$ cat config.mk
export PLATFORM = asap7
export DESIGN_NAME = canny_frame_sequencer
export DESIGN_NICKNAME = d
export VERILOG_FILES = /design/src/rtl/canny_seq_pkg.sv /design/src/rtl/canny_xy_counter.sv /design/src/rtl/canny_frame_sequencer.sv
export SDC_FILE = /design/constraint.sdc
export NUM_CORES = 1
export LEC_CHECK = 0
export BUFFER_PORTS_ARGS = -buffer_cell BUFx3_ASAP7_75t_R
export CORE_UTILIZATION = 30
export CORNER = WC
export CTS_BUF_LIST = BUFx4_ASAP7_75t_R
export DETAILED_ROUTE_END_ITERATION = 8
export PLACE_DENSITY = 0.52
export SLEW_MARGIN = 20
export SYNTH_ARGS = -nofsm -noshare
export SYNTH_HDL_FRONTEND = slang
export SYNTH_HIERARCHICAL = 1
export SYNTH_MINIMUM_KEEP_SIZE = 0
export SYNTH_SLANG_ARGS = --single-unit
$ cat constraint.sdc
# times in ps, capacitances in fF
create_clock -name clk -period 490 [get_ports clk]
set_input_delay 49 -clock clk [delete_from_list [all_inputs] [get_ports clk]]
set_output_delay 49 -clock clk [all_outputs]
set_load 5 [all_outputs]
$ cat src/rtl/canny_seq_pkg.sv
// Shared types and defaults for the Canny frame sequencer and its position counters.
package canny_seq_pkg;

   localparam int PIX_W     = 8;
   localparam int IMG_W_DEF = 512;
   localparam int IMG_H_DEF = 512;

   typedef enum logic [1:0] {
      ST_IDLE   = 2'd0,
      ST_STREAM = 2'd1,
      ST_FLUSH  = 2'd2,
      ST_DONE   = 2'd3
   } seq_state_t;

endpackage

$ cat src/rtl/canny_xy_counter.sv
// Column/row position counter: column wraps at W-1, row saturates at H-1,
// term flags the last pixel position of the frame.
module canny_xy_counter #(
   parameter int W = 8,
   parameter int H = 4
) (
   input  logic                 clk,
   input  logic                 rst,
   input  logic                 clr,
   input  logic                 inc,
   output logic [$clog2(W)-1:0] col,
   output logic [$clog2(H)-1:0] row,
   output logic                 term
);

   localparam int CW = $clog2(W);
   localparam int RW = $clog2(H);

   logic col_wrap;
   logic row_last;

   assign col_wrap = (col == CW'(W - 1));
   assign row_last = (row == RW'(H - 1));
   assign term     = col_wrap && row_last;

   always_ff @(posedge clk or posedge rst) begin
      if (rst) begin
         col <= '0;
         row <= '0;
      end else if (clr) begin
         col <= '0;
         row <= '0;
      end else if (inc) begin
         if (col_wrap) begin
            col <= '0;
            if (!row_last) row <= row + 1'b1;
         end else begin
            col <= col + 1'b1;
         end
      end
   end

endmodule

$ cat src/rtl/canny_frame_sequencer.sv
// Frame sequencer around the Canny edge datapath: streams one frame in, drains the
// datapath with zero pixels, and forwards exactly IMG_W*IMG_H results with their position.
// Optional watchdog is compiled in with CANNY_SEQ_WATCHDOG_EN.
//
// state  | meaning
// IDLE   | waiting for start
// STREAM | accepting source pixels into the datapath
// FLUSH  | feeding zeros until all results are out or FLUSH_MAX cycles pass
// DONE   | one-cycle completion pulse
module canny_frame_sequencer
   import canny_seq_pkg::*;
#(
   parameter int IMG_W     = IMG_W_DEF,
   parameter int IMG_H     = IMG_H_DEF,
   parameter int FLUSH_MAX = 2*IMG_W + 16,
   parameter int WDOG_CYC  = 4096
) (
   input  logic                     clk,
   input  logic                     rst,
   input  logic                     start,
   output logic                     busy,
   output logic                     done,
   output logic                     error,
   input  logic [PIX_W-1:0]         s_pixel,
   input  logic                     s_valid,
   output logic                     s_ready,
   output logic [PIX_W-1:0]         dp_pixel,
   output logic                     dp_valid,
   input  logic [PIX_W-1:0]         dp_out_pixel,
   input  logic                     dp_out_valid,
   output logic [PIX_W-1:0]         m_pixel,
   output logic                     m_valid,
   output logic [$clog2(IMG_H)-1:0] out_row,
   output logic [$clog2(IMG_W)-1:0] out_col
);

   localparam int FW = $clog2(FLUSH_MAX + 1);
   localparam int CW = $clog2(IMG_W);
   localparam int RW = $clog2(IMG_H);

   seq_state_t state, state_next;

   logic          frame_go;
   logic          xfer;
   logic          accept;
   logic          in_term;
   logic          out_term;
   logic          out_full;
   logic          flush_hit;
   logic          wdog_hit;
   logic [FW-1:0] flush_cnt;
   logic [CW-1:0] in_col, oc_col;
   logic [RW-1:0] in_row, oc_row;
   logic          unused_in_pos;

   assign frame_go  = (state == ST_IDLE) && start;
   assign xfer      = (state == ST_STREAM) && s_valid;
   // Results are only taken while a frame is active and the quota is not yet met.
   assign accept    = ((state == ST_STREAM) || (state == ST_FLUSH)) && dp_out_valid && !out_full;
   assign flush_hit = (flush_cnt == FW'(FLUSH_MAX - 1));

   assign unused_in_pos = ^{in_col, in_row};

   canny_xy_counter #(.W(IMG_W), .H(IMG_H)) u_in_cnt (
      .clk  (clk),
      .rst  (rst),
      .clr  (frame_go),
      .inc  (xfer),
      .col  (in_col),
      .row  (in_row),
      .term (in_term)
   );

   canny_xy_counter #(.W(IMG_W), .H(IMG_H)) u_out_cnt (
      .clk  (clk),
      .rst  (rst),
      .clr  (frame_go),
      .inc  (accept),
      .col  (oc_col),
      .row  (oc_row),
      .term (out_term)
   );

   always_ff @(posedge clk or posedge rst) begin
      if (rst) state <= ST_IDLE;
      else     state <= state_next;
   end

   always_comb begin
      state_next = state;
      case (state)
         ST_IDLE:   if (start) state_next = ST_STREAM;
         ST_STREAM: begin
            if (wdog_hit)              state_next = ST_DONE;
            else if (xfer && in_term)  state_next = ST_FLUSH;
         end
         ST_FLUSH:  if (wdog_hit || out_full || flush_hit) state_next = ST_DONE;
         ST_DONE:   state_next = ST_IDLE;
         default:   state_next = ST_IDLE;
      endcase
   end

   always_comb begin
      s_ready = (state == ST_STREAM);
      busy    = (state == ST_STREAM) || (state == ST_FLUSH);
      done    = (state == ST_DONE);
   end

   // Zero padding stops on the last FLUSH cycle so nothing leaks into DONE.
   always_ff @(posedge clk or posedge rst) begin
      if (rst) begin
         dp_pixel <= '0;
         dp_valid <= 1'b0;
      end else if (xfer) begin
         dp_pixel <= s_pixel;
         dp_valid <= 1'b1;
      end else begin
         dp_pixel <= '0;
         dp_valid <= (state == ST_FLUSH) && (state_next == ST_FLUSH);
      end
   end

   always_ff @(posedge clk or posedge rst) begin
      if (rst)                    flush_cnt <= '0;
      else if (frame_go)          flush_cnt <= '0;
      else if (state == ST_FLUSH) flush_cnt <= flush_cnt + 1'b1;
   end

   // out_row/out_col capture the position of the result being forwarded.
   always_ff @(posedge clk or posedge rst) begin
      if (rst) begin
         m_pixel  <= '0;
         m_valid  <= 1'b0;
         out_row  <= '0;
         out_col  <= '0;
         out_full <= 1'b0;
      end else if (frame_go) begin
         m_pixel  <= '0;
         m_valid  <= 1'b0;
         out_row  <= '0;
         out_col  <= '0;
         out_full <= 1'b0;
      end else begin
         m_valid <= accept;
         m_pixel <= accept ? dp_out_pixel : '0;
         if (accept) begin
            out_col <= oc_col;
            out_row <= oc_row;
            if (out_term) out_full <= 1'b1;
         end
      end
   end

`ifdef CANNY_SEQ_WATCHDOG_EN
   localparam int WW = $clog2(WDOG_CYC + 1);

   logic [WW-1:0] wdog_cnt;
   logic          quiet;

   assign quiet    = busy && !m_valid && !xfer;
   assign wdog_hit = quiet && (wdog_cnt == WW'(WDOG_CYC - 1));

   always_ff @(posedge clk or posedge rst) begin
      if (rst) begin
         wdog_cnt <= '0;
         error    <= 1'b0;
      end else begin
         if (frame_go)      error <= 1'b0;
         else if (wdog_hit) error <= 1'b1;
         if (quiet) wdog_cnt <= wdog_cnt + 1'b1;
         else       wdog_cnt <= '0;
      end
   end
`else
   assign wdog_hit = 1'b0;
   assign error    = 1'b0;
`endif

endmodule

==> impl_metrics.py, run 1 <==
metrics = {
    "critical_path": {
        "ff2ff_setup_slack_ps": 26,
        "setup.worst_path.end_class": "flip-flop",
        "cp.required_ps": 580,
        "worst-setup-path-type": "reg -> reg",
        "cp-startpoint": "state[0]$_DFF_PP0_",
        "r2r-start": "state[0]$_DFF_PP0_",
        "cp_max_fo": 10,
        "arrival_ps": 554,
        "start_kind": "flip-flop",
    },
    "cells_and_area": {
        "utilization_pct": 37.3,
        "drive_above_1_share_pct": 35.3,
        "fin_nets": 673,
        "final-seq-area_um2": 32.6,
        "syn2layout_area_growth_pct": 22.7,
        "antenna_cells": 0,
        "multi_input_area_um2": 27.1,
        "fillers": 1118,
    },
    "pwr": {
        "power_frac_clock_pct": 26.3,
        "intPower_mw": 0.216,
        "swShare_pct": 38.6,
        "powerDensity_nw_per_um2": 4280,
        "p_leak_nw": 840,
        "p_sw_mw": 0.136,
        "p_seq_share_pct": 41.9,
        "peakVddDrop_v": 0.00119,
        "power_frac_comb_pct": 31.7,
    },
    "clock_network": {
        "htreeDepth": 3,
        "clock-sinks": 86,
        "cts_resized": 0,
        "cts_made_buffers": 9,
        "clockRootBuffer": "BUFx4",
        "clock_latency_ps": 96,
        "clk_path_buf_depth": 2,
        "cts.reportedPaths.clkPinSlew_ps": 42,
        "tritoncts": "built",
    },
    "grt": {
        "grt_pass1_vias": 4708,
        "overflow": 0,
        "grt_pass1_wl_um": 2220,
        "grt_usage_pct": 6.03,
        "grt_max_degree": 27,
    },
    "place": {
        "gp_congestion": 0.540,
        "dpl.hpwl_um": 998,
        "port_buffers": 59,
    },
    "timing": {
        "slew_violations": 0,
        "period_share_pct": 94.7,
        "worstMarginPinSlew_ps": 179,
        "finalSetupViolations": 0,
        "fin_crit_ps": 464,
        "finClkSkew_ps": 6.28,
        "fmax_mhz": 2150,
        "relSlewSlack_pct": 44.0,
        "final-hold-violation-count": 0,
        "hold_slack_ps": 8.13,
        "grt_setup_unrepaired": "false",
    },
    "die": {
        "die_w_um": 17.0,
        "coreArea_um2": 221,
        "dieArea_um2": 288,
        "die_y_um": 17.0,
        "io_pins": 61,
        "initial_utilization_pct": 30.4,
        "row_count": 55,
    },
    "routing": {
        "dr.pass1.iters": 3,
        "vias_per_cell": 6.34,
        "wl_per_cell_um": 1.79,
        "wl_um": 1380,
        "drc_errors": 0,
        "vias": 4865,
        "drt_iter0_markers": 161,
        "postRouteAntennaNets": 0,
    },
    "hold_path": {
        "holdCritStartpoint": "s_valid",
        "hold_class": "in -> reg",
    },
    "synth": {
        "netlist_area_um2": 67.3,
        "ys_warn_count": 34,
        "syn_inst": 467,
        "syn_avg_cell_area_um2": 0.144,
    },
    "run": {
        "drv_cap": 0,
    },
    "run_status": {
        "status": "finished clean",
    },
}
[state kept, by name, summed over array words and instances (netlist names)]
register       count
flush_cnt         11
dp_pixel           8
u_out_cnt/col      9
out_full           1
u_in_cnt/col       9
m_pixel            8
m_valid            1
state              2
out_row            9
u_in_cnt/row       9
dp_valid           1
u_out_cnt/row      9
out_col            9
[worst paths after layout]
path / endpoint / cells after the start
max: u_out_cnt/row[2]$_DFFE_PP0P_ / 7
min: dp_valid$_DFF_PP0_ / 3
max reg2reg: u_out_cnt/row[2]$_DFFE_PP0P_ / 7
min reg2reg: flush_cnt[10]$_DFFE_PP0P_ / 1
max in group asynchronous: out_row[4]$_DFFE_PP0P_ / 5
min in group asynchronous: u_in_cnt/row[0]$_DFFE_PP0P_ / 4
[placed cells by master, fill, tap and decap left out, types with 11 or more instances in the layout]
master / n
INVx1: 86
DFFASRHQNx1: 86
TIEHIx1: 86
BUFx3: 60
BUFx2: 57
AND3x1: 37
AO21x1: 27
AND2x2: 24
NOR2x1: 19
OR3x1: 18
OR4x1: 14
AO21x2: 11
[per-stage QoR]
stage / power [mW] / setup TNS (ps) / worst slack (ps) / instances / instance area, um2
final: 0.353 / 0 / 25.9 / 767 / 82.6
after CTS: 0.356 / 0 / 26.7 / 766 / 82.5
after detailed placement: 0.260 / 0 / 34.4 / 715 / 78.3
after global routing: 0.369 / 0 / 3.11 / 767 / 82.6
after floorplan: 0.239 / -233 / -56.8 / 550 / 71.1
after global placement: 0.259 / 0 / 41.2 / 713 / 78.0
[critical path, stage by stage (launching register included)]
cell and delay, ps:
DFFASRHQNx1 110, XOR2x2 69, NAND3x2 23, INVx5 28
INVx5 15, OR3x1 73, OR5x2 86, AO32x1 51
[metal layers]
layer | track usage, % | wire length (um) | part of all wire (%) | vias to the layer above
M1 | - | - | - | 1838
M2 | 13.3 | 534 | 39 | 2721
M7 | 0 | 0 | 0 | -
M5 | 1.99 | 51 | 3.7 | 0
M6 | 0 | 0 | 0 | 0
M3 | 12.5 | 708 | 51 | 242
M4 | 1.61 | 82 | 6.0 | 64
[power groups by stage]
stage	Clock, mW	Combinational [mW]	Sequential (mW)
final	0.0931	0.112	0.148
after global routing	0.100	0.118	0.150
after CTS	0.0952	0.113	0.148
after detailed placement	0	0.109	0.151
after global placement	0	0.108	0.151
after floorplan	0	0.0891	0.150
[layout make-up]
cell class	count	share of cell area (%)
multi-input combinational	253	32.8
tap	110	3.88
sequential	86	39.5
tie	87	4.61
timing repair buffer	120	11.9
clock inverter	7	0.971
clock buffer	9	1.11
inverter	95	5.29
[timing repair]
item,4_1_cts,5_1_grt
setup buffers,0,0
hold buffers,35,1
endpoints found under the setup margin,0,0
endpoints found under the hold margin,48,6
(Power assumes the default switching activity.)
==> run 2, diff against run 1 <==
CELL_PAD_IN_SITES_DETAIL_PLACEMENT = 0   (was default)
CELL_PAD_IN_SITES_GLOBAL_PLACEMENT = 1   (was default)
PLACE_DENSITY = 0.59   (was 0.52)
clock period = 460 ps   (was 490 ps; I/O delays follow)
==> impl_metrics.py, run 2 (synthesis gave the netlist of run 1 again) <==
metrics = {
    "critical_path": {
        "start_kind": "flip-flop",
        "cp-startpoint": "state[0]$_DFF_PP0_",
        "reg2regPathDepth": 7,
        "ff2ff_setup_slack_ps": 12,
        "r2r-start": "state[0]$_DFF_PP0_",
        "cp_top_family": "simple AND/OR/NAND/NOR gates",
        "path_depth": 7,
        "setup.worst_path.end_class": "flip-flop",
        "worst-setup-path-type": "reg -> reg",
        "cp_max_fo": 7,
        "cp_cell_sequence": "XOR2x2, NAND3x2, INVx5, INVx5, OR3x1, OR5x2, AO32x1",
        "slowest_delay_ps": 109,
        "arrival_ps": 540,
        "crit_top_cell": "INVx5",
        "path_buf_inv": 2,
        "cp.required_ps": 553,
        "r2r_end": "u_out_cnt/row[2]$_DFFE_PP0P_",
        "cp-endpoint": "u_out_cnt/row[2]$_DFFE_PP0P_",
        "crit_slowest_cell": "DFFASRHQNx1",
    },
    "die": {
        "initial_utilization_pct": 30.4,
        "coreArea_um2": 221,
        "row_count": 55,
        "die_y_um": 17.0,
        "die_w_um": 17.0,
        "io_pins": 61,
        "dieArea_um2": 288,
    },
    "grt": {
        "grt_pass1_vias": 4594,
        "overflow": 0,
        "grt_usage_pct": 6.10,
        "grt_pass1_wl_um": 2230,
        "grt_max_degree": 27,
    },
    "clock_network": {
        "tritoncts": "built",
        "htreeDepth": 3,
        "clock_latency_ps": 97,
        "clock-sinks": 86,
        "clockRootBuffer": "BUFx4",
        "cts.reportedPaths.clkPinSlew_ps": 41,
        "clk_path_buf_depth": 2,
        "cts_made_buffers": 9,
    },
    "cells_and_area": {
        "syn2layout_area_growth_pct": 24.1,
        "final_cell_mix": "86 x DFFASRHQNx1, 86 x TIEHIx1, 85 x INVx1",
        "drive_above_1_share_pct": 37.0,
        "fillers": 1124,
        "largest_reg_flops": 11,
        "fin_nets": 687,
        "final_cells": 781,
        "antenna_cells": 0,
        "utilization_pct": 37.7,
        "regMostFlops": "flush_cnt",
    },
    "place": {
        "port_buffers": 59,
        "place_inst": 727,
        "gp_congestion": 0.538,
        "dpl.hpwl_um": 1040,
    },
    "hold_path": {
        "hold_class": "in -> reg",
    },
    "routing": {
        "dr.pass1.iters": 3,
        "wl_per_cell_um": 1.80,
        "vias": 4877,
        "drc_errors": 0,
        "postRouteAntennaNets": 0,
        "drt_iter0_markers": 120,
        "vias_per_cell": 6.24,
        "wl_um": 1410,
    },
    "timing": {
        "fmax_mhz": 2230,
        "finalSetupViolations": 0,
        "finClkSkew_ps": 8.05,
        "fin_crit_ps": 448,
        "slew_violations": 0,
        "final-hold-violation-count": 0,
        "worstMarginPinSlew_ps": 187,
        "relSlewSlack_pct": 41.6,
        "period_share_pct": 97.4,
        "grt_setup_unrepaired": "false",
    },
    "pwr": {
        "peakVddDrop_v": 0.00134,
        "p_leak_nw": 862,
        "powerDensity_nw_per_um2": 4550,
    },
    "run": {
        "drv_cap": 0,
    },
    "run_status": {
        "status": "finished clean",
    },
}
==> run 2: what timing repair did <==
| action | CTS | global route |
|---|---|---|
| hold buffers | 34 | 2 |
| resized for setup | 0 | 1 |
| endpoints found under the hold margin | 42 | 7 |
| endpoints found under the setup margin | 0 | 1 |
| setup buffers | 0 | 0 |
==> run 2: metal layers <==
metal	share of wire, %	GRT usage (%)	up-vias	wire, um
M1	-	-	1866	-
M2	38	13.1	2734	538
M3	52	12.9	205	737
M4	4.6	1.04	72	65
M5	4.5	2.58	0	63
M6	0	0	0	0
M7	0	0	-	0
==> run 2: final cells by class <==
cell class	instances	area, um2	share of cell area (%)
Clock inverter	7	0.612	0.733
Inverter	95	4.39	5.25
Multi-Input combinational cell	253	27.1	32.5
Clock buffer	9	0.919	1.10
Sequential cell	86	32.6	39.0
Tap cell	110	3.21	3.84
Timing Repair Buffer	134	10.9	13.0
Tie cell	87	3.81	4.56
==> run 2: where the power goes <==
part           internal [mW]  switching (mW)  leakage (nW)
combinational         0.0574          0.0665           666
sequential             0.141          0.0143           171
clock                 0.0341          0.0655          24.8
total                  0.233           0.146           862
==> run 2: how the worst min path moves through the flow <==
stage | endpoint | cells past startpoint | slack, ps | from
floorplan | m_pixel[0]$_DFF_PP0_ | 1 | 55 | dp_out_pixel[0]
global placement | dp_pixel[2]$_DFF_PP0_ | 2 | 79 | s_pixel[2]
detailed placement | dp_pixel[2]$_DFF_PP0_ | 2 | 79 | s_pixel[2]
CTS | flush_cnt[7]$_DFFE_PP0P_ | 3 | 2 | start
global route | dp_valid$_DFF_PP0_ | 3 | 3 | s_valid
finish | dp_valid$_DFF_PP0_ | 3 | 10 | s_valid
==> run 2: metrics by stage <==
step	area, um2	power, mW	worst slack, ps	TNS (ps)	hold WS, ps
floorplan	71.2	0.254	-86.8	-704	54.8
global route	83.5	0.397	0.205	0	3.42
detailed placement	79.1	0.280	19.3	0	78.8
global placement	79.1	0.279	19.7	0	78.8
CTS	83.1	0.383	13.1	0	1.51
finish	83.5	0.380	12.2	0	9.81
==> run 2: worst register-to-register path, stage delays in order, from the launching register on <==
cell         delay (ps)
DFFASRHQNx1         109
XOR2x2               68
NAND3x2              24
INVx5                21
INVx5                14
OR3x1                72
OR5x2                87
AO32x1               50
==> run 3, diff against run 2 <==
HOLD_SLACK_MARGIN = 2.0   (was default)
PLACE_DENSITY = 0.61   (was 0.59)
clock period = 360 ps   (was 460 ps; I/O delays follow)
==> impl_metrics.py, run 3 (synthesis gave the netlist of run 1 again) <==
metrics = {
    "timing": {
        "finClkSkew_ps": 8.08,
        "fin_tns_setup_ps": -2886,
        "grt_setup_unrepaired": "true",
        "worstMarginPinSlew_ps": 188,
        "fin_ws_ps": -82.2,
        "final-hold-violation-count": 0,
        "period_share_pct": 123,
        "finalSetupViolations": 73,
        "relSlewSlack_pct": 41.3,
        "hold_slack_ps": 9.60,
        "fmax_mhz": 2260,
        "slew_violations": 0,
        "fin_crit_ps": 442,
    },
    "routing": {
        "vias": 5287,
        "dr.pass1.iters": 4,
        "vias_per_cell": 6.07,
        "drc_errors": 0,
        "wl_um": 1510,
        "postRouteAntennaNets": 0,
        "drt_iter0_markers": 107,
        "wl_per_cell_um": 1.73,
    },
    "critical_path": {
        "arrival_ps": 537,
        "crit_top_cell": "INVx5",
        "r2r-start": "state[0]$_DFF_PP0_",
        "worst-setup-path-type": "reg -> reg",
        "ff2ff_setup_slack_ps": -82,
        "start_kind": "flip-flop",
        "cp_max_fo": 7,
        "setup.worst_path.end_class": "flip-flop",
        "reg2regPathDepth": 7,
        "cp.required_ps": 454,
        "r2r_end": "u_out_cnt/row[2]$_DFFE_PP0P_",
        "cp_cell_sequence": "XOR2x2, NAND3x2, INVx5, INVx5, OR3x2, OR5x2, AO32x1",
        "crit_slowest_cell": "DFFASRHQNx1",
        "slowest_delay_ps": 113,
    },
    "clock_network": {
        "clock_latency_ps": 99,
        "cts_made_buffers": 9,
        "tritoncts": "built",
        "clk_path_buf_depth": 2,
        "clockRootBuffer": "BUFx4",
        "htreeDepth": 3,
        "cts.reportedPaths.clkPinSlew_ps": 48,
        "clock-sinks": 86,
    },
    "place": {
        "port_buffers": 59,
        "dpl.hpwl_um": 1070,
        "gp_congestion": 0.550,
    },
    "die": {
        "die_y_um": 17.0,
        "initial_utilization_pct": 30.4,
        "row_count": 55,
        "dieArea_um2": 288,
        "io_pins": 61,
        "coreArea_um2": 221,
        "die_w_um": 17.0,
    },
    "grt": {
        "grt_pass1_vias": 5177,
        "overflow": 0,
        "grt_pass1_wl_um": 2430,
        "grt_max_degree": 27,
        "grt_usage_pct": 6.58,
    },
    "cells_and_area": {
        "final_cell_mix": "134 x BUFx2, 86 x DFFASRHQNx1, 86 x TIEHIx1",
        "fin_nets": 777,
        "regMostFlops": "flush_cnt",
        "layout_commonest_cell": "BUFx2",
        "antenna_cells": 0,
        "syn2layout_area_growth_pct": 38.1,
        "drive_above_1_share_pct": 45.7,
        "largest_reg_flops": 11,
    },
    "pwr": {
        "p_leak_nw": 1060,
        "powerDensity_nw_per_um2": 5680,
        "peakVddDrop_v": 0.00189,
    },
    "run_status": {
        "status": "complete, but fails checks",
        "violations": "setup timing",
    },
    "hold_path": {
        "min_path_cells": 4,
        "min_to": "m_pixel[7]$_DFF_PP0_",
        "holdCritStartpoint": "dp_out_pixel[7]",
        "hold_class": "in -> reg",
    },
    "run": {
        "drv_cap": 0,
    },
}
run 3: per-layer routing:
layer  global-route usage (%)  vias up  wire (um)
M1                          -     2045          -
M2                       14.5     2998        608
M3                       13.5      188        762
M4                       1.40       56         70
M5                       2.75        0         62
M6                          0        0          0
M7                          0        -          0
run 3: repair_timing:
action,4_1_cts,5_1_grt
endpoints found under the setup margin,82,79
pin swaps,41,25
hold endpoints to repair,79,49
gates cloned,2,0
setup buffers,16,5
resized for setup,49,9
hold buffers,37,14
run 3: critical path, delay by kind of cell, from the launching register on:
family	cells	cell delay [ps]
and+or+nand+nor	3	173
xor gates and xnor gates	1	69
buffers and inverters	2	31
AOI/OAI and AO/OA	1	49
DFF	1	113
run 3: power by group:
group	switching [mW]	internal [mW]	total, mW
Clock	0.0922	0.0476	0.140
Sequential	0.0144	0.181	0.195
Combinational	0.0973	0.0952	0.193
run 3: worst max-delay path by stage:
stage / start / to / slack [ps] / cells after the start
floorplan: state[0]$_DFF_PP0_ / u_out_cnt/row[7]$_DFFE_PP0P_ / -187 / 10
global placement: state[0]$_DFF_PP0_ / u_out_cnt/row[2]$_DFFE_PP0P_ / -87 / 7
detailed placement: state[0]$_DFF_PP0_ / u_out_cnt/row[7]$_DFFE_PP0P_ / -93 / 7
CTS: state[0]$_DFF_PP0_ / u_out_cnt/row[2]$_DFFE_PP0P_ / -83 / 7
global route: state[0]$_DFF_PP0_ / u_out_cnt/col[8]$_DFFE_PP0P_ / -92 / 7
finish: state[0]$_DFF_PP0_ / u_out_cnt/row[2]$_DFFE_PP0P_ / -82 / 7
run 3: per-stage QoR:
| stage | cell area [um2] | utilization [%] | cells | power, mW | setup WS (ps) |
|---|---|---|---|---|---|
| final | 93.0 | 42.0 | 871 | 0.528 | -82.2 |
| after floorplan | 71.2 | - | 550 | 0.326 | -187 |
| after CTS | 91.4 | 41.3 | 854 | 0.526 | -83.0 |
| after detailed placement | 83.3 | 37.6 | 783 | 0.371 | -93.0 |
| after global placement | 83.3 | 37.6 | 783 | 0.370 | -87.4 |
| after global routing | 93.0 | 42.0 | 871 | 0.549 | -91.9 |
run 3: final cells by class:
class / instances / area (um2)
repair buffers: 224 / 18.9
multi-input cells: 253 / 27.7
inverters: 95 / 4.43
tie cells: 87 / 3.81
well taps: 110 / 3.21
clock inverters: 7 / 1.44
fillers: 1100 / 128
clock buffers: 9 / 0.919
flip-flops and latches: 86 / 32.6
